This design was run with a modified .lib file in place of the original IHP SG13G2 PDK's. Gate delays, capacitances and power were changed (see the excerpt below), so these are not the results of the original IHP SG13G2. The PDK's .lef, .gds and wire RC files are unchanged.

$ cat config.mk
export PLATFORM = ihp-sg13g2
export DESIGN_NAME = prod_acc
export DESIGN_NICKNAME = d
export VERILOG_FILES = /design/src/rtl/prod_acc.sv
export SDC_FILE = /design/constraint.sdc
export NUM_CORES = 1
export LEC_CHECK = 0
export ABC_AREA = 1
export BUFFER_PORTS_ARGS = -buffer_cell sg13g2_buf_2
export CELL_PAD_IN_SITES_DETAIL_PLACEMENT = 1
export CELL_PAD_IN_SITES_GLOBAL_PLACEMENT = 1
export CORE_MARGIN = 35
export CORE_UTILIZATION = 45
export CTS_CLUSTER_DIAMETER = 50
export DETAILED_ROUTE_END_ITERATION = 7
export LIB_FILES = /design/modified/sg13g2_stdcell_typ_1p20V_25C.lib
export PLACE_DENSITY = 0.89
export SLEW_MARGIN = 20
export SYNTH_ARGS = -nofsm -noshare
export SYNTH_HDL_FRONTEND = slang
export SYNTH_SLANG_ARGS = --single-unit
export TNS_END_PERCENT = 5
$ cat constraint.sdc
create_clock -name clk_i -period 3.32 [get_ports clk_i]
set_input_delay 0.664 -clock clk_i [delete_from_list [all_inputs] [get_ports clk_i]]
set_output_delay 0.664 -clock clk_i [all_outputs]
set_load 0.01 [all_outputs]
$ cat src/rtl/prod_acc.sv
// Frame accumulator for 16-bit unsigned multiplier products, with valid/ready on both sides.
// Optional saturating accumulate when PROD_ACC_SAT_EN is defined; otherwise the sum wraps.
module prod_acc #(
  parameter int ACC_W = 24,
  parameter int LEN   = 4,
  parameter int CNT_W = 8
) (
  input  logic             clk_i,
  input  logic             rst_i,
  input  logic             in_valid_i,
  output logic             in_ready_o,
  input  logic [15:0]      prod_i,
  output logic             out_valid_o,
  input  logic             out_ready_i,
  output logic [ACC_W-1:0] sum_o,
  output logic             ovf_o
);

  // state   | meaning
  // ST_ACC  | accepting products, in_ready=1, out_valid=0
  // ST_HOLD | frame result presented, in_ready=0, out_valid=1
  typedef enum logic {ST_ACC, ST_HOLD} state_t;

  state_t           state_q, state_d;
  logic [ACC_W-1:0] acc_q, acc_d;
  logic [CNT_W-1:0] cnt_q, cnt_d;
  logic             ovf_q, ovf_d;
  logic [ACC_W:0]   sum_ext;
  logic             carry;

  always_ff @(posedge clk_i) begin
    if (rst_i) begin
      state_q <= ST_ACC;
      acc_q   <= '0;
      cnt_q   <= '0;
      ovf_q   <= 1'b0;
    end else begin
      state_q <= state_d;
      acc_q   <= acc_d;
      cnt_q   <= cnt_d;
      ovf_q   <= ovf_d;
    end
  end

  always_comb begin
    state_d = state_q;
    acc_d   = acc_q;
    cnt_d   = cnt_q;
    ovf_d   = ovf_q;
    sum_ext = {1'b0, acc_q} + {{(ACC_W-15){1'b0}}, prod_i};
    carry   = sum_ext[ACC_W];
    unique case (state_q)
      ST_ACC: begin
        if (in_valid_i) begin
`ifdef PROD_ACC_SAT_EN
          // Once saturated, any further nonzero product carries again and stays pinned.
          acc_d = carry ? '1 : sum_ext[ACC_W-1:0];
`else
          acc_d = sum_ext[ACC_W-1:0];
`endif
          ovf_d = ovf_q | carry;
          if (cnt_q == CNT_W'(LEN-1)) begin
            state_d = ST_HOLD;
            cnt_d   = '0;
          end else begin
            cnt_d = cnt_q + CNT_W'(1);
          end
        end
      end
      ST_HOLD: begin
        if (out_ready_i) begin
          state_d = ST_ACC;
          acc_d   = '0;
          ovf_d   = 1'b0;
        end
      end
      default: state_d = ST_ACC;
    endcase
  end

  assign in_ready_o  = (state_q == ST_ACC) && !rst_i;
  assign out_valid_o = (state_q == ST_HOLD);
  assign sum_o       = acc_q;
  assign ovf_o       = ovf_q;

endmodule

$ cat ihp-sg13g2_excerpts/config.mk
# From ihp-sg13g2/config.mk (excerpt)
# The design's config.mk overrides what is set with ?=.
export DONT_USE_CELLS += \
sg13g2_lgcp_1 \
sg13g2_sighold \
sg13g2_slgcp_1 \
sg13g2_dfrbp_2
export IO_PLACER_V ?= Metal2
export IO_PLACER_H ?= Metal3
export MIN_ROUTING_LAYER    ?= Metal2
export MAX_ROUTING_LAYER    ?= Metal5
$ cat ihp-sg13g2_excerpts/tech.lef
# From ihp-sg13g2/lef/sg13g2_tech.lef (excerpt)
LAYER Metal2
  TYPE ROUTING ;
  DIRECTION VERTICAL ;
  PITCH 0.48 ;
  WIDTH 0.20 ;
END Metal2
LAYER Metal3
  TYPE ROUTING ;
  DIRECTION HORIZONTAL ;
  PITCH 0.42 ;
  WIDTH 0.20 ;
END Metal3
LAYER Metal4
  TYPE ROUTING ;
  DIRECTION VERTICAL ;
  PITCH 0.48 ;
  WIDTH 0.20 ;
END Metal4
LAYER Metal5
  TYPE ROUTING ;
  DIRECTION HORIZONTAL ;
  PITCH 0.42 ;
  WIDTH 0.20 ;
END Metal5
# From ihp-sg13g2/lef/sg13g2_stdcell.lef (excerpt)
SITE CoreSite
  CLASS CORE ;
  SIZE 0.48 BY 3.78 ;
END CoreSite
$ cat ihp-sg13g2_excerpts/setRC.tcl
# From ihp-sg13g2/setRC.tcl (excerpt)
# Resistance in kohm and capacitance in pF, per um of wire. Final timing uses extracted values instead.
set_layer_rc -layer Metal2 -resistance 2.53519E-03 -capacitance 1.69121E-04
set_layer_rc -layer Metal3 -resistance 1.54329E-03 -capacitance 1.82832E-04
set_layer_rc -layer Metal4 -resistance 6.31424E-04 -capacitance 1.66454E-04
set_layer_rc -layer Metal5 -resistance 6.84051E-04 -capacitance 8.57431E-05
set_wire_rc -signal -resistance 2.07259E-03 -capacitance 1.73072E-04
set_wire_rc -clock -resistance 2.48603E-03 -capacitance 1.44812E-04
$ cat ihp-sg13g2_excerpts/modified/cells.lib
/* Modified .lib (not the original IHP SG13G2 values) */
/* An excerpt, not the whole library; the values are the modified ones that the flow read. Cells:
   for some kinds of gate, the type with the most instances after synthesis of the first run. It
   also covers part of the worst setup path after synthesis of the first run. Delay tables are given
   for some arcs of that path, cut to the rows and columns near its slews and loads. The other
   tables are samples, cut to their first index points. Everything else is left out. */
/* /design/modified/sg13g2_stdcell_typ_1p20V_25C.lib (modified) */
library (sg13g2_stdcell_typ_1p20V_25C) {
  delay_model : table_lookup;
  capacitive_load_unit (1,pf);
  leakage_power_unit : "1pW";
  time_unit : "1ns";
  voltage_unit : "1V";
  nom_voltage : 1.2;
  power_lut_template (POWER_7x7ds1) {
    variable_1 : input_transition_time;
    variable_2 : total_output_net_capacitance;
  }
  lu_table_template (TIMING_DELAY_7x7ds1) {
    variable_1 : input_net_transition;
    variable_2 : total_output_net_capacitance;
  }
  power_lut_template (passive_POWER_7x1ds1) {
    variable_1 : input_transition_time;
  }
  cell (sg13g2_a21oi_1) {
    area : 9.072;
    cell_leakage_power : 69.831;
    pin (Y) {
      direction : "output";
      function : "!((A1*A2)+B1)";
      max_capacitance : 0.3;
      timing () {
        related_pin : "A1";
        timing_sense : negative_unate;
        timing_type : combinational;
        cell_rise (TIMING_DELAY_7x7ds1) {
          index_1 ("0.0186, 0.0966");
          index_2 ("0.001, 0.0234");
          values ( \
            "0.027677, 0.105435", \
            "0.0428622, 0.124586" \
          );
        }
      }
    }
    pin (A1) {
      direction : "input";
      capacitance : 0.00310434;
    }
    pin (A2) {
      direction : "input";
      capacitance : 0.00314097;
    }
    pin (B1) {
      direction : "input";
      capacitance : 0.00296464;
    }
  }
  cell (sg13g2_and3_1) {
    area : 12.7008;
    cell_leakage_power : 101.197;
    pin (X) {
      direction : "output";
      function : "(A*B*C)";
      max_capacitance : 0.3;
      timing () {
        related_pin : "A";
        timing_sense : positive_unate;
        timing_type : combinational;
        cell_rise (TIMING_DELAY_7x7ds1) {
          index_1 ("0.0186, 0.0966");
          index_2 ("0.001, 0.0234");
          values ( \
            "0.0970924, 0.178749", \
            "0.131436, 0.213643" \
          );
        }
      }
    }
    pin (A) {
      direction : "input";
      capacitance : 0.00243429;
    }
    pin (B) {
      direction : "input";
      capacitance : 0.00241383;
    }
    pin (C) {
      direction : "input";
      capacitance : 0.00242158;
    }
  }
  cell (sg13g2_buf_1) {
    area : 7.2576;
    cell_leakage_power : 101.492;
    pin (X) {
      direction : "output";
      function : "A";
      max_capacitance : 0.3;
      timing () {
        related_pin : "A";
        timing_sense : positive_unate;
        timing_type : combinational;
        cell_rise (TIMING_DELAY_7x7ds1) {
          index_1 ("0.0186, 0.0966");
          index_2 ("0.001, 0.0234");
          values ( \
            "0.0293235, 0.0680358", \
            "0.0489548, 0.0880445" \
          );
        }
      }
    }
    pin (A) {
      direction : "input";
      capacitance : 0.00296504;
    }
  }
  cell (sg13g2_dfrbpq_1) {
    area : 48.9888;
    cell_leakage_power : 551.357;
    pin (Q) {
      direction : "output";
      function : "IQ";
      max_capacitance : 0.3;
      timing () {
        related_pin : "CLK";
        timing_sense : non_unate;
        timing_type : rising_edge;
        cell_rise (TIMING_DELAY_7x7ds1) {
          index_1 ("0.0186, 0.0966, 0.174");
          index_2 ("0.001, 0.0234, 0.039");
          values ( \
            "0.121923, 0.172814, 0.2066", \
            "0.151229, 0.202568, 0.236445", \
            "0.171251, 0.222495, 0.256363" \
          );
        }
      }
    }
    pin (CLK) {
      direction : "input";
      capacitance : 0.00271429;
      internal_power () {
        rise_power (passive_POWER_7x1ds1) {
          index_1 ("0.0186, 0.0966, 0.174");
          values ( \
            "0.0119305, 0.0115133, 0.0115419" \
          );
        }
      }
    }
    pin (D) {
      direction : "input";
      capacitance : 0.00139123;
    }
    pin (RESET_B) {
      direction : "input";
      capacitance : 0.00498493;
    }
    ff (IQ,IQN) {
      clear : "RESET_B'";
      clocked_on : "CLK";
      next_state : "D";
    }
  }
  cell (sg13g2_inv_1) {
    area : 5.4432;
    cell_leakage_power : 46.6224;
    pin (Y) {
      direction : "output";
      function : "!(A)";
      max_capacitance : 0.3;
    }
    pin (A) {
      direction : "input";
      capacitance : 0.00344094;
    }
  }
  cell (sg13g2_inv_2) {
    area : 7.2576;
    pin (Y) {
      direction : "output";
      function : "!(A)";
      max_capacitance : 0.6;
      timing () {
        related_pin : "A";
        timing_sense : negative_unate;
        timing_type : combinational;
        cell_fall (TIMING_DELAY_7x7ds1) {
          index_1 ("0.0186, 0.0966, 0.174");
          index_2 ("0.001, 0.0468, 0.078");
          values ( \
            "0.0166107, 0.0688002, 0.10191", \
            "0.0328494, 0.112559, 0.148838", \
            "0.0412437, 0.145142, 0.187788" \
          );
        }
      }
    }
    pin (A) {
      direction : "input";
      capacitance : 0.00680986;
    }
  }
  cell (sg13g2_nand2_1) {
    area : 7.2576;
    cell_leakage_power : 56.8719;
    pin (Y) {
      direction : "output";
      function : "!(A*B)";
      max_capacitance : 0.3;
      internal_power () {
        related_pin : "B";
        rise_power (POWER_7x7ds1) {
          index_1 ("0.0186, 0.0966, 0.174");
          index_2 ("0.001, 0.0234, 0.039");
          values ( \
            "0.0015537, 0.00167122, 0.00165156", \
            "0.00143219, 0.00156279, 0.00156693", \
            "0.00152486, 0.00151367, 0.00154323" \
          );
        }
      }
    }
    pin (A) {
      direction : "input";
      capacitance : 0.00328996;
    }
    pin (B) {
      direction : "input";
      capacitance : 0.00339506;
    }
  }
  cell (sg13g2_nand3_1) {
    area : 9.072;
    pin (Y) {
      direction : "output";
      function : "!(A*B*C)";
      max_capacitance : 0.3;
      timing () {
        related_pin : "A";
        timing_sense : negative_unate;
        timing_type : combinational;
        cell_fall (TIMING_DELAY_7x7ds1) {
          index_1 ("0.0186, 0.0966");
          index_2 ("0.001, 0.0234, 0.039");
          values ( \
            "0.0254792, 0.104541, 0.158517", \
            "0.0402639, 0.125907, 0.180191" \
          );
        }
      }
    }
    pin (A) {
      direction : "input";
      capacitance : 0.00328294;
    }
    pin (B) {
      direction : "input";
      capacitance : 0.00343082;
    }
    pin (C) {
      direction : "input";
      capacitance : 0.00339625;
    }
  }
  cell (sg13g2_nor2_1) {
    area : 7.2576;
    cell_leakage_power : 95.362;
    pin (Y) {
      direction : "output";
      function : "!(A+B)";
      max_capacitance : 0.3;
      internal_power () {
        related_pin : "B";
        rise_power (POWER_7x7ds1) {
          index_1 ("0.0186, 0.0966, 0.174");
          index_2 ("0.001, 0.0234");
          values ( \
            "0.00212556, 0.00252312", \
            "0.00204618, 0.0022821", \
            "0.00219281, 0.00226105" \
          );
        }
      }
    }
    pin (A) {
      direction : "input";
      capacitance : 0.00383126;
    }
    pin (B) {
      direction : "input";
      capacitance : 0.00367802;
    }
  }
  cell (sg13g2_nor2_2) {
    area : 10.8864;
    pin (Y) {
      direction : "output";
      function : "!(A+B)";
      max_capacitance : 0.3;
      timing () {
        related_pin : "B";
        timing_sense : negative_unate;
        timing_type : combinational;
        cell_rise (TIMING_DELAY_7x7ds1) {
          index_1 ("0.0186, 0.0966");
          index_2 ("0.001, 0.0234");
          values ( \
            "0.019879, 0.063563", \
            "0.0330143, 0.0852749" \
          );
        }
      }
    }
    pin (A) {
      direction : "input";
      capacitance : 0.00731218;
    }
    pin (B) {
      direction : "input";
      capacitance : 0.00706144;
    }
  }
  cell (sg13g2_o21ai_1) {
    area : 9.072;
    cell_leakage_power : 91.1808;
    pin (Y) {
      direction : "output";
      function : "!((A1+A2)*B1)";
      max_capacitance : 0.3;
      timing () {
        related_pin : "A1";
        timing_sense : negative_unate;
        timing_type : combinational;
        cell_rise (TIMING_DELAY_7x7ds1) {
          index_1 ("0.0186, 0.0966, 0.174");
          index_2 ("0.001, 0.0234");
          values ( \
            "0.0394365, 0.13194", \
            "0.0562555, 0.151059", \
            "0.0671916, 0.167421" \
          );
        }
      }
    }
    pin (A1) {
      direction : "input";
      capacitance : 0.00414701;
    }
    pin (A2) {
      direction : "input";
      capacitance : 0.00410894;
    }
    pin (B1) {
      direction : "input";
      capacitance : 0.00394784;
    }
  }
  cell (sg13g2_tiehi) {
    area : 7.2576;
    cell_leakage_power : 38.9043;
    pin (L_HI) {
      direction : "output";
      function : "1";
    }
  }
  cell (sg13g2_xnor2_1) {
    area : 14.5152;
    cell_leakage_power : 122.703;
    pin (Y) {
      direction : "output";
      function : "!(A^B)";
      max_capacitance : 0.3;
      timing () {
        related_pin : "A";
        timing_sense : non_unate;
        timing_type : combinational;
        cell_rise (TIMING_DELAY_7x7ds1) {
          index_1 ("0.0186, 0.0966, 0.174");
          index_2 ("0.001, 0.0234, 0.039");
          values ( \
            "0.0495005, 0.169638, 0.251476", \
            "0.0745634, 0.198911, 0.28108", \
            "0.090133, 0.224194, 0.307073" \
          );
        }
      }
    }
    pin (A) {
      direction : "input";
      capacitance : 0.0075332;
    }
    pin (B) {
      direction : "input";
      capacitance : 0.00681834;
    }
  }
}
(results with the modified .lib)
# Cells and area after synthesis of the first run, for the excerpt's cell types
[synth_cells_by_type]
columns = ["cell", "count", "area_um2"]
rows = [
  ["nand2_1", 53, 384.7],
  ["nor2_1", 42, 304.8],
  ["inv_1", 41, 223.2],
  ["dfrbpq_1", 34, 1665.6],
  ["a21oi_1", 24, 217.7],
  ["o21ai_1", 19, 172.4],
  ["nand3_1", 17, 154.2],
  ["xnor2_1", 4, 58.1],
  ["nor2_2", 2, 21.8],
  ["buf_1", 2, 14.5],
  ["and3_1", 1, 12.7],
  ["inv_2", 1, 7.3],
  ["tiehi", 1, 7.3],
  ["other types (10)", 57, 589.5],
  ["all cells", 298, 3833.6],
]

# Slew, load and delay along the worst setup path after synthesis of the first run
# OpenSTA, ideal clock, no wires.
[synth_launch]
path_kind = "input -> register"
input_arrival_ns = 0.6640
[synth_path_arcs]
columns = ["cell", "pins", "edges", "in_slew_ns", "output_load_pF", "cell_delay_ns", "t_out_ns"]
rows = [
  ["nand2_2", "B to Y", "rise to fall", 0.0000, 0.0149, 0.0332, 0.6972],
  ["o21ai_1", "A1 to Y", "fall to rise", 0.0368, 0.0102, 0.0818, 0.7789],
  ["nand2_2", "A to Y", "rise to fall", 0.0808, 0.0095, 0.0384, 0.8173],
  ["nand2_2", "A to Y", "fall to rise", 0.0296, 0.0102, 0.0215, 0.8388],
  ["nand2_2", "A to Y", "rise to fall", 0.0208, 0.0095, 0.0274, 0.8662],
  ["nand2_2", "A to Y", "fall to rise", 0.0286, 0.0142, 0.0249, 0.8911],
  ["nand3_1", "A to Y", "rise to fall", 0.0259, 0.0063, 0.0456, 0.9367],
  ["nand2_2", "A to Y", "fall to rise", 0.0466, 0.0102, 0.0245, 0.9612],
  ["nand2_2", "A to Y", "rise to fall", 0.0208, 0.0095, 0.0274, 0.9885],
  ["nand2_2", "A to Y", "fall to rise", 0.0249, 0.0067, 0.0176, 1.0062],
  ["nand3_1", "A to Y", "rise to fall", 0.0162, 0.0095, 0.0550, 1.0611],
  ["nand2_2", "A to Y", "fall to rise", 0.0595, 0.0098, 0.0263, 1.0874],
  ["nand2_2", "A to Y", "rise to fall", 0.0221, 0.0095, 0.0276, 1.1150],
  ["nand2_2", "A to Y", "fall to rise", 0.0249, 0.0126, 0.0228, 1.1378],
  ["nand2_2", "A to Y", "rise to fall", 0.0252, 0.0063, 0.0240, 1.1618],
  ["nand2_2", "A to Y", "fall to rise", 0.0208, 0.0097, 0.0195, 1.1813],
  ["nand3_1", "A to Y", "rise to fall", 0.0195, 0.0159, 0.0782, 1.2595],
  ["nor2_2", "B to Y", "fall to rise", 0.0897, 0.0103, 0.0531, 1.3126],
  ["inv_2", "A to Y", "rise to fall", 0.0455, 0.0101, 0.0345, 1.3471],
  ["nor2_2", "B to Y", "fall to rise", 0.0251, 0.0074, 0.0336, 1.3807],
  ["nor2_1", "B to Y", "rise to fall", 0.0346, 0.0036, 0.0210, 1.4016],
  ["nor3_1", "C to Y", "fall to rise", 0.0209, 0.0014, 0.0378, 1.4395],
]
[synth_path_end]
t_arrival_ns = 1.4395
required_time_ns = 3.2250
slack_ns = 1.7855

(results with the modified .lib)
==> impl_metrics.csv, run 1 <==
group,metric,value,unit
run_status,outcome,"completed",
routing,drt-metal2-wl,5.24,mm
placement,dpl.cell_count,380,
logic_synthesis,main_combinational_cell_family_by_area_after_synthesis,"simple AND/OR/NAND/NOR gates",
logic_synthesis,synthesized_flop_and_latch_total,34,
logic_synthesis,syn_area,3830,um^2
clocking,clock_tree.root_cell,"buf_4",
timing,timing_worst_slew_pin_value,0.308,ns
worst_hold_path,whs_path_depth,2,
floorplan,floorplan.initialDensity,0.478,
clocking,ctsHoldBuffers,0,
timing,drv_slew,0,
worst_setup_path,setup.worst_path.end_class,"flop",
final_layout,most-common-layout-cells,"nand2_1, buf_2, nor2_1",
clocking,clkLatencyLatePin,0.13,ns
worst_setup_path,arrival_time_of_the_worst_setup_path,1.64,ns
clocking,cts_tree,"done",
floorplan,floorplan.tapcells,0,
global_route,global_route.usage.total,0.0488,
logic_synthesis,yosys.cell_types.count,23,
final_layout,layout-area-overhead-vs-synth,22.2,%
timing,final_min_period_over_clock_period,0.483,
timing,timing.setup.tns,0,ns
timing,timing.final.crit_period,1.60,ns
timing,whs,0.209,ns
global_route,vias_in_the_first_global_route,2281,
routing,highest_layer,"Metal4",
placement,dp.final_hpwl,7.36,mm
clocking,clock_tree.htree_level_count,3,
global_route,grt_start_max_net_pins,9,
final_layout,layout_commonest_cell,"nand2_1",
final_layout,layoutNonFillerInstCount,395,
timing,hold_viol_final,0,
power,max-vdd-ir-drop,2.40,mV
logic_synthesis,synth_mux_area_frac,0,
floorplan,ios,47,
routing,drt-wirelength-per-cell,23.0,um
final_layout,finalNetCount,411,
worst_setup_path,worst_setup_path_start_kind,"input pin",
worst_setup_path,critical_path_required,3.36,ns
routing,route.detailed.vias_per_inst,5.27,
worst_setup_path,r2r.worst_path.cells,22,
final_layout,number_of_diodes_added_for_antenna_fixing,0,
final_layout,final.fill_count,621,
worst_setup_path,crit_path_max_fanout,4,
logic_synthesis,yosysWarnings,1,
clocking,cts.reportedPaths.clkPinSlew,0.02,ns
clocking,clkSinkCount,34,
worst_hold_path,hold_path.class,"flop to flop",
final_layout,register_area,1670,um^2
placement,portBuffers,46,
timing,pins_over_their_fanout_limit,0,
clocking,cts_setup_buffers,0,
clocking,cts_resized,0,
routing,initialDrtViolationCount,104,
routing,drt_drc_violations_left,0,
logic_synthesis,synth-compound-area-share,0.129,
global_route,grt_remaining_overflow,0,
final_layout,multi_input_comb_area,1920,um^2
floorplan,die_w,162,um
global_route,antenna_violations_before_repair,0,
routing,wl_metal4,68,um
floorplan,rows,23,
logic_synthesis,synth_seq_area_share,0.434,
floorplan,core_region_area,8010,um^2
placement,gp_routability_congestion,0.498,
global_route,grt_pass1_wl,14.6,mm
timing,fin_clk_skew,0.00310,ns
routing,route.metal3.wl,3.76,mm
job,max_cap_viol_count,0,
clocking,clockBufferDepth,2,
worst_setup_path,setup_cp_type,"input pin to flop",
floorplan,die_height,162,um
final_layout,layout-drive-gt1-share,0.182,
routing,postRouteWirelength,9.07,mm
routing,final_antenna_net_count,0,
power,p_per_area,225,nW/um^2
timing,max_slew_margin,0.877,
routing,routed-via-count,2080,
clocking,tritoncts.num_buffers,9,
logic_synthesis,synth.avg_cell_area,12.9,um^2
power,leakagePower,133,nW
routing,drt-pass1-iter-count,4,
timing,rsz_0062_raised_after_global_routing,"no",
logic_synthesis,share_of_the_synthesized_netlist_area_taken_by_xor_and_xnor_gates,0.0227,
logic_synthesis,post_synthesis_share_of_cell_area_spent_on_and_or_nand_and_nor_gates,0.348,
timing,max_freq,624,MHz
timing,timing.final.setup_violations,0,
floorplan,die_area,26300,um^2
logic_synthesis,syn-instance-count,298,
flip-flops by register name (all words and copies together) (netlist names):
| register | flops |
|---|---|
| cnt_q | 8 |
| sum_o | 24 |
| out_valid_o | 1 |
| ovf_o | 1 |
per-stage QoR:
step | power, W | area [um^2] | util | setup WS [ns]
after global placement | 0.000807 | 4510 | 0.563 | 1.66
after global routing | 0.00110 | 4690 | 0.585 | 1.59
after floorplan | 0.000754 | 4070 | - | 1.79
after detailed placement | 0.000812 | 4510 | 0.563 | 1.62
after CTS | 0.00106 | 4690 | 0.585 | 1.72
final | 0.00105 | 4690 | 0.585 | 1.72
final cells by class:
class / count / share of cell area
Inverter: 42 / 0.0492
Sequential cell: 34 / 0.355
Timing Repair Buffer: 51 / 0.0968
Multi-Input combinational cell: 219 / 0.409
Tie cell: 34 / 0.0527
Clock buffer: 15 / 0.0372
power breakdown:
part           switching [W]  internal, W  total [W]
clock network       0.000110     0.000135   0.000245
registers          0.0000161     0.000633   0.000649
logic              0.0000993    0.0000594   0.000159
path summary, 6_finish.rpt:
check	slack (ns)	startpoint	to
setup / recovery	1.72	prod_i[0]	sum_o[20]
hold / removal	0.21	cnt_q[3]	cnt_q[3]
setup reg to reg	2.13	sum_o[0]	sum_o[20]
hold reg to reg	0.21	cnt_q[3]	cnt_q[3]
layer usage:
metal | track usage | vias to the layer above
Metal4 | 0 | 0
Metal2 | 0.126 | 919
Metal5 | 0 | -
Metal3 | 0.0748 | 16
Metal1 | - | 1145
synthesized netlist by cell type (all sizes together):
master | number | area share
a21o | 3 | 0.0099
a21oi | 24 | 0.057
a22oi | 6 | 0.017
and3 | 1 | 0.0033
buf | 2 | 0.0038
dfrbpq | 34 | 0.43
inv | 42 | 0.060
nand2 | 67 | 0.14
nand2b | 8 | 0.019
nand3 | 17 | 0.040
nand3b | 2 | 0.0066
nand4 | 3 | 0.0085
nor2 | 44 | 0.085
nor2b | 8 | 0.019
nor3 | 10 | 0.024
nor4 | 1 | 0.0028
o21ai | 19 | 0.045
tiehi | 1 | 0.0019
xnor2 | 4 | 0.015
xor2 | 2 | 0.0076
logic make-up (layout without fill, tap and decap cells):
kind of cell,count (synthesis),after routing
AND/OR/NAND/NOR,161,161
AO/OA/AOI/OAI,52,52
buffers and inverters,44,108
flip-flops,34,34
XOR/XNOR,6,6
other,1,34
worst max-delay path, cell delays in order:
cell and delay, ns:
buf_2 0.04, nand2_2 0.04, o21ai_1 0.10, nand2_2 0.04, nand2_2 0.02, nand2_2 0.03
nand2_2 0.03, nand3_1 0.05, nand2_2 0.03, nand2_2 0.03, nand2_2 0.02, nand3_1 0.06
nand2_2 0.03, nand2_2 0.03, nand2_2 0.03, nand2_2 0.03, nand2_2 0.02, nand3_1 0.11
nor2_2 0.07, inv_2 0.05, nor2_2 0.04, nand2b_1 0.04, a22oi_1 0.04
Note: power is estimated with default switching activity, not from simulation.
==> run 2, diff against run 1 <==
--- a/config.mk
+++ b/config.mk
@@ -10,11 +10,11 @@
 export CELL_PAD_IN_SITES_DETAIL_PLACEMENT = 1
 export CELL_PAD_IN_SITES_GLOBAL_PLACEMENT = 1
 export CORE_MARGIN = 35
-export CORE_UTILIZATION = 45
+export CORE_UTILIZATION = 38
 export CTS_CLUSTER_DIAMETER = 50
 export DETAILED_ROUTE_END_ITERATION = 7
 export LIB_FILES = /design/modified/sg13g2_stdcell_typ_1p20V_25C.lib
-export PLACE_DENSITY = 0.89
+export PLACE_DENSITY = 0.81
 export SLEW_MARGIN = 20
 export SYNTH_ARGS = -nofsm -noshare
 export SYNTH_HDL_FRONTEND = slang
==> constraint.sdc (replaced) <==
create_clock -name clk_i -period 1.3 [get_ports clk_i]
set_input_delay 0.26 -clock clk_i [delete_from_list [all_inputs] [get_ports clk_i]]
set_output_delay 0.26 -clock clk_i [all_outputs]
set_load 0.01 [all_outputs]
(results with the modified .lib)
==> run 2 against run 1 <==
Against the previous run: count of clock-buffer cells in the layout unchanged; first-iteration DRC count is 19% lower; non-clock buffer count is 4 higher; sequential share of layout area shrank 0.27 points; clock skew up 0.0011 ns; cell area rose by 0.77%; sequential power increased to 2.6 times the previous value.
==> impl_metrics.csv, run 2 (synthesis results as in run 1) <==
group,metric,value,unit
run_status,outcome,"completed",
worst_hold_path,hp-start,"cnt_q[1]",
worst_hold_path,hold_path.class,"flop to flop",
floorplan,die_area,29100,um^2
placement,postPlaceCellArea,4530,um^2
routing,drt-metal2-wl,5.43,mm
floorplan,rows,25,
routing,highest_layer,"Metal4",
final_layout,layout_commonest_cell,"nand2_1",
routing,initialDrtViolationCount,84,
clocking,cts.reportedPaths.clkPinSlew,0.02,ns
final_layout,layout-drive-gt1-share,0.183,
worst_setup_path,worstPathCellList,"nand2_2 -> o21ai_1 -> nand2_2 -> nand2_2 -> nand2_2 -> nand2_2 -> nand3_1 -> nand2_2 -> nand2_2 -> nand2_2 -> nand3_1 -> nand2_2 -> nand2_2 -> nand2_2 -> nand2_2 -> nand2_2 -> nand3_1 -> buf_4 -> nor2_2 -> inv_2 -> nor2_2 -> nand2b_1 -> a22oi_1",
worst_setup_path,critical_path_required,1.33,ns
worst_setup_path,crit_path_max_incr_delay,0.16,ns
power,p_per_area,572,nW/um^2
clocking,clockBufferDepth,2,
clocking,cts_tree,"done",
routing,wl_metal4,76,um
timing,max_slew_margin,0.928,
placement,dp.final_hpwl,7.65,mm
timing,timing.final.crit_period,1.16,ns
worst_setup_path,reg2reg_to,"sum_o[20]",
global_route,grt_pass1_wl,14.6,mm
final_layout,most-common-layout-cells,"nand2_1, buf_2, nor2_1",
global_route,global_route.usage.total,0.0445,
routing,final_antenna_net_count,0,
floorplan,floorplan.tapcells,0,
placement,portBuffers,46,
final_layout,fin_util,0.498,
timing,rsz_0062_raised_after_global_routing,"no",
global_route,antenna_violations_before_repair,0,
global_route,grt_remaining_overflow,0,
floorplan,die_height,170,um
worst_hold_path,min_to,"cnt_q[1]",
floorplan,core_region_area,9480,um^2
timing,timing.final.setup_violations,0,
global_route,grt_start_max_net_pins,9,
worst_setup_path,crit_path_max_fanout,4,
worst_setup_path,setup.worst_path.end_class,"flop",
clocking,tritoncts.num_buffers,9,
timing,pins_over_their_fanout_limit,0,
timing,final_min_period_over_clock_period,0.892,
job,max_cap_viol_count,0,
worst_setup_path,cpMostUsedCell,"nand2_2",
clocking,clkLatencyLatePin,0.13,ns
timing,hold_viol_final,0,
routing,drt_drc_violations_left,0,
worst_setup_path,crit_path_top_delay_cell,"dfrbpq_1",
clocking,clock_tree.root_cell,"buf_4",
timing,whs,0.210,ns
timing,max_freq,863,MHz
final_layout,design_area,4720,um^2
routing,route.detailed.vias_per_inst,5.16,
power,cellInternalPower,0.00211,W
worst_setup_path,setup_cp_type,"flop to flop",
worst_setup_path,worst_setup_path_start_kind,"flop",
final_layout,final.fill_count,733,
routing,routed-via-count,2057,
timing,setup_slack,0.141,ns
placement,post-place-ws,-0.00450,ns
worst_hold_path,whs_path_depth,2,
placement,gp_routability_congestion,0.516,
power,seq_power_share,0.614,
timing,drv_slew,0,
clocking,cts_resized,0,
timing,timing_worst_slew_pin_value,0.181,ns
clocking,clkSinkCount,34,
power,switchingPower,0.000586,W
worst_setup_path,arrival_time_of_the_worst_setup_path,1.19,ns
global_route,vias_in_the_first_global_route,2287,
final_layout,largest_register_ffs,24,
power,max-vdd-ir-drop,9.80,mV
worst_setup_path,register_to_register_setup_slack,0.14,ns
power,combinationalPowerShare,0.151,
timing,fin_clk_skew,0.00424,ns
routing,drt-wirelength-per-cell,23.2,um
worst_setup_path,rr_startpoint,"sum_o[0]",
power,clock_power_share,0.235,
worst_setup_path,r2r.worst_path.cells,23,
final_layout,finalNetCount,415,
power,leakagePower,196,nW
floorplan,die_w,170,um
final_layout,layout-area-overhead-vs-synth,23.2,%
power,fraction_of_power_spent_switching_nets,0.217,
routing,postRouteWirelength,9.26,mm
final_layout,number_of_diodes_added_for_antenna_fixing,0,
routing,route.metal3.wl,3.75,mm
clocking,clock_tree.htree_level_count,3,
routing,drt-pass1-iter-count,4,
floorplan,floorplan.initialDensity,0.404,
power,power,0.00270,W
floorplan,ios,47,
run 2: cell types whose count changed in the layout (fill, tap and decap cells not counted), sizes merged:
cell,change
buf,+4
run 2: worst max path at each step:
stage,from,endpoint,slack [ns],cells after the start
2_1_floorplan,prod_i[0],sum_o[18],0.17,22
4_1_cts,sum_o[0],sum_o[20],0.11,22
3_3_place_gp,prod_i[0],sum_o[18],0.05,23
6_report,sum_o[0],sum_o[20],0.14,23
5_1_grt,sum_o[0],sum_o[19],0.009,23
3_5_place_dp,prod_i[0],sum_o[18],-0.004,23
run 2: final cells by class:
type,instances,area [um^2],area share
Timing Repair Buffer,55,490,0.104
Tie cell,34,247,0.0522
Multi-Input combinational cell,219,1920,0.406
Sequential cell,34,1670,0.353
Inverter,42,230,0.0488
Clock buffer,15,174,0.0369
run 2: per-stage QoR:
step	setup TNS, ns	instances
global placement	0	383
CTS	0	398
global route	0	399
floorplan	0	331
detailed placement	-0.00829	383
finish	0	399
run 2: power by group through the flow:
stage	Clock (W)	Sequential (W)	Combinational, W
3_5_place_dp	0	0.00167	0.000410
4_1_cts	0.000655	0.00166	0.000415
3_3_place_gp	0	0.00167	0.000398
5_1_grt	0.000702	0.00166	0.000466
2_1_floorplan	0	0.00167	0.000255
6_report	0.000634	0.00166	0.000408
run 2: critical path: cells and delay by family, from the launching register on:
| kind | cells | cell delay (ns) |
|---|---|---|
| buf+inv | 2 | 0.09 |
| flops | 1 | 0.16 |
| simple gates | 19 | 0.69 |
| compound gates | 2 | 0.13 |
run 2: metal layers:
| layer | vias up | GRT usage |
|---|---|---|
| Metal4 | 0 | 0 |
| Metal2 | 891 | 0.116 |
| Metal1 | 1147 | - |
| Metal3 | 19 | 0.0677 |
| Metal5 | - | 0 |
run 2: repair_timing:
item                       4_1_cts  5_1_grt
setup buffers                    0        1
setup endpoints to repair        0        3
hold buffers                     0        0
==> run 3, diff against run 2 <==
--- a/config.mk
+++ b/config.mk
@@ -15,6 +15,7 @@
 export DETAILED_ROUTE_END_ITERATION = 7
 export LIB_FILES = /design/modified/sg13g2_stdcell_typ_1p20V_25C.lib
 export PLACE_DENSITY = 0.81
+export RECOVER_POWER = 100
 export SLEW_MARGIN = 20
 export SYNTH_ARGS = -nofsm -noshare
 export SYNTH_HDL_FRONTEND = slang
(results with the modified .lib)
==> run 3 against run 2 <==
Against the previous run: fmax is 0.33% lower; setup slack worse by 0.0038 ns; wire length hardly changed; critical path depth is 1 higher; sequential power hardly changed; first-iteration DRC count is 13% higher; global-route usage stayed put; combinational power is 3% lower; cell area is 1.1% lower; non-clock buffer count stayed put; largest cell class unchanged; flip-flop and latch count stayed put.
==> impl_metrics.csv, run 3 (synthesis results as in run 1) <==
group,metric,value,unit
timing,whs,0.210,ns
timing,max_slew_margin,0.929,
final_layout,finalNetCount,415,
floorplan,core_region_area,9480,um^2
routing,route.detailed.vias_per_inst,5.20,
worst_setup_path,setup.worst_path.end_class,"flop",
timing,timing.final.setup_violations,0,
global_route,antenna_violations_before_repair,0,
timing,final_min_period_over_clock_period,0.895,
floorplan,floorplan.initialDensity,0.404,
worst_setup_path,worstPathCellList,"buf_2 -> nand2_2 -> o21ai_1 -> nand2_1 -> nand2_2 -> nand2_2 -> nand2_2 -> nand3_1 -> nand2_2 -> nand2_2 -> nand2_2 -> nand3_1 -> nand2_2 -> nand2_2 -> nand2_2 -> nand2_2 -> nand2_2 -> nand3_1 -> buf_4 -> nor2_2 -> inv_2 -> nor2_2 -> nand2b_1 -> a22oi_1",
final_layout,largest_register_ffs,24,
placement,portBuffers,46,
run_status,outcome,"completed",
final_layout,layout-drive-gt1-share,0.113,
final_layout,layout-area-overhead-vs-synth,21.8,%
timing,drv_slew,0,
global_route,grt_start_max_net_pins,9,
worst_setup_path,path_depth,24,
worst_setup_path,reg2reg_to,"sum_o[20]",
power,leakagePower,196,nW
clocking,clockBufferDepth,2,
global_route,vias_in_the_first_global_route,2287,
worst_setup_path,worst_setup_path_start_kind,"input pin",
floorplan,die_w,170,um
clocking,cts.reportedPaths.clkPinSlew,0.02,ns
floorplan,ios,47,
routing,routed-via-count,2076,
worst_setup_path,crit_path_max_incr_delay,0.08,ns
worst_setup_path,register_to_register_setup_slack,0.14,ns
clocking,tritoncts.num_buffers,9,
routing,final_antenna_net_count,0,
worst_setup_path,crit_path_end,"sum_o[20]",
floorplan,die_height,170,um
power,max-vdd-ir-drop,9.69,mV
timing,fin_clk_skew,0.00430,ns
routing,wl_metal4,48,um
global_route,global_route.usage.total,0.0445,
worst_setup_path,crit_path_top_delay_cell,"o21ai_1",
placement,dp.final_hpwl,7.65,mm
global_route,grt_pass1_wl,14.6,mm
timing,timing.final.crit_period,1.16,ns
final_layout,number_of_diodes_added_for_antenna_fixing,0,
worst_setup_path,cpMostUsedCell,"nand2_2",
worst_setup_path,crit_path_max_fanout,4,
clocking,clkSinkCount,34,
final_layout,layout_commonest_cell,"nand2_1",
routing,initialDrtViolationCount,95,
final_layout,most-common-layout-cells,"nand2_1, nor2_1, inv_1, buf_1",
routing,drt-pass1-iter-count,4,
job,max_cap_viol_count,0,
worst_setup_path,setup_cp_type,"input pin to flop",
clocking,ctsHoldBuffers,0,
clocking,cts_tree,"done",
worst_setup_path,cp_num_buf_inv,3,
worst_hold_path,hold_path.class,"flop to flop",
clocking,clkLatencyLatePin,0.13,ns
routing,drt_drc_violations_left,0,
floorplan,die_area,29100,um^2
global_route,grt_remaining_overflow,0,
timing,timing_worst_slew_pin_value,0.178,ns
routing,drt-wirelength-per-cell,23.2,um
power,power,0.00269,W
timing,hold_viol_final,0,
clocking,cts_resized,0,
floorplan,rows,25,
clocking,clock_tree.htree_level_count,3,
worst_setup_path,arrival_time_of_the_worst_setup_path,1.20,ns
power,p_per_area,575,nW/um^2
routing,drt-metal2-wl,5.42,mm
worst_setup_path,rr_startpoint,"sum_o[0]",
routing,route.metal3.wl,3.79,mm
worst_setup_path,r2r.worst_path.cells,23,
routing,postRouteWirelength,9.26,mm
worst_setup_path,critPathTopFamily,"simple AND/OR/NAND/NOR gates",
worst_setup_path,critical_path_required,1.33,ns
placement,gp_routability_congestion,0.516,
timing,max_freq,860,MHz
clocking,clock_tree.root_cell,"buf_4",
worst_setup_path,critPathLaunch,"prod_i[0]",
floorplan,floorplan.tapcells,0,
timing,pins_over_their_fanout_limit,0,
-- run 3: cell count changes in the layout (fill, tap and decap cells not counted) --
cell,delta
buf_1,+27
buf_2,-27
nand2_2,-1
nand2_1,+1
-- run 3: layer usage --
layer,share of wire,GRT usage,vias up
Metal5,0,0,-
Metal4,0.0052,0,0
Metal3,0.41,0.0677,11
Metal2,0.58,0.116,919
Metal1,-,-,1146
-- run 3: worst min-delay path, cell delays in order (launching register included) --
cell	delay, ns
dfrbpq_1	0.14
a21oi_1	0.03
nor3_1	0.02
-- run 3: worst min-delay path by stage --
stage                  start     endpoint  slack (ns)  depth (start not counted)
CTS                 cnt_q[1]     cnt_q[1]        0.21                          2
global route           rst_i  out_valid_o        0.21                          2
floorplan           cnt_q[3]     cnt_q[3]        0.19                          2
global placement    cnt_q[3]     cnt_q[3]        0.20                          2
finish              cnt_q[1]     cnt_q[1]        0.21                          2
detailed placement  cnt_q[1]     cnt_q[1]        0.21                          2
-- run 3: area by class of cell --
cell class	instances	area, um^2
Fill cell	743	4810
Multi-Input combinational cell	219	1910
Sequential cell	34	1670
Timing Repair Buffer	55	441
Tie cell	34	247
Inverter	42	230
Clock buffer	15	174
-- run 3: what timing repair did --
action,CTS,global route
hold endpoints to repair,0,0
setup buffers,0,1
endpoints found under the setup margin,0,3
-- run 3: through the flow --
stage               setup slack, ns  utilization  cell area [um^2]  instances  setup TNS, ns
CTS                           0.110        0.497              4710        398              0
global route              -0.000859        0.493              4670        399      -0.000859
finish                        0.137        0.493              4670        399              0
floorplan                     0.170            -              4070        331              0
detailed placement         -0.00450        0.478              4530        383       -0.00829
global placement             0.0487        0.478              4530        383              0
-- run 3: where the power goes --
part | total, W | internal [W] | switching (W)
Combinational | 0.000395 | 0.000140 | 0.000254
Clock | 0.000635 | 0.000344 | 0.000290
Sequential | 0.00166 | 0.00162 | 0.0000410
Total | 0.00269 | 0.00210 | 0.000586
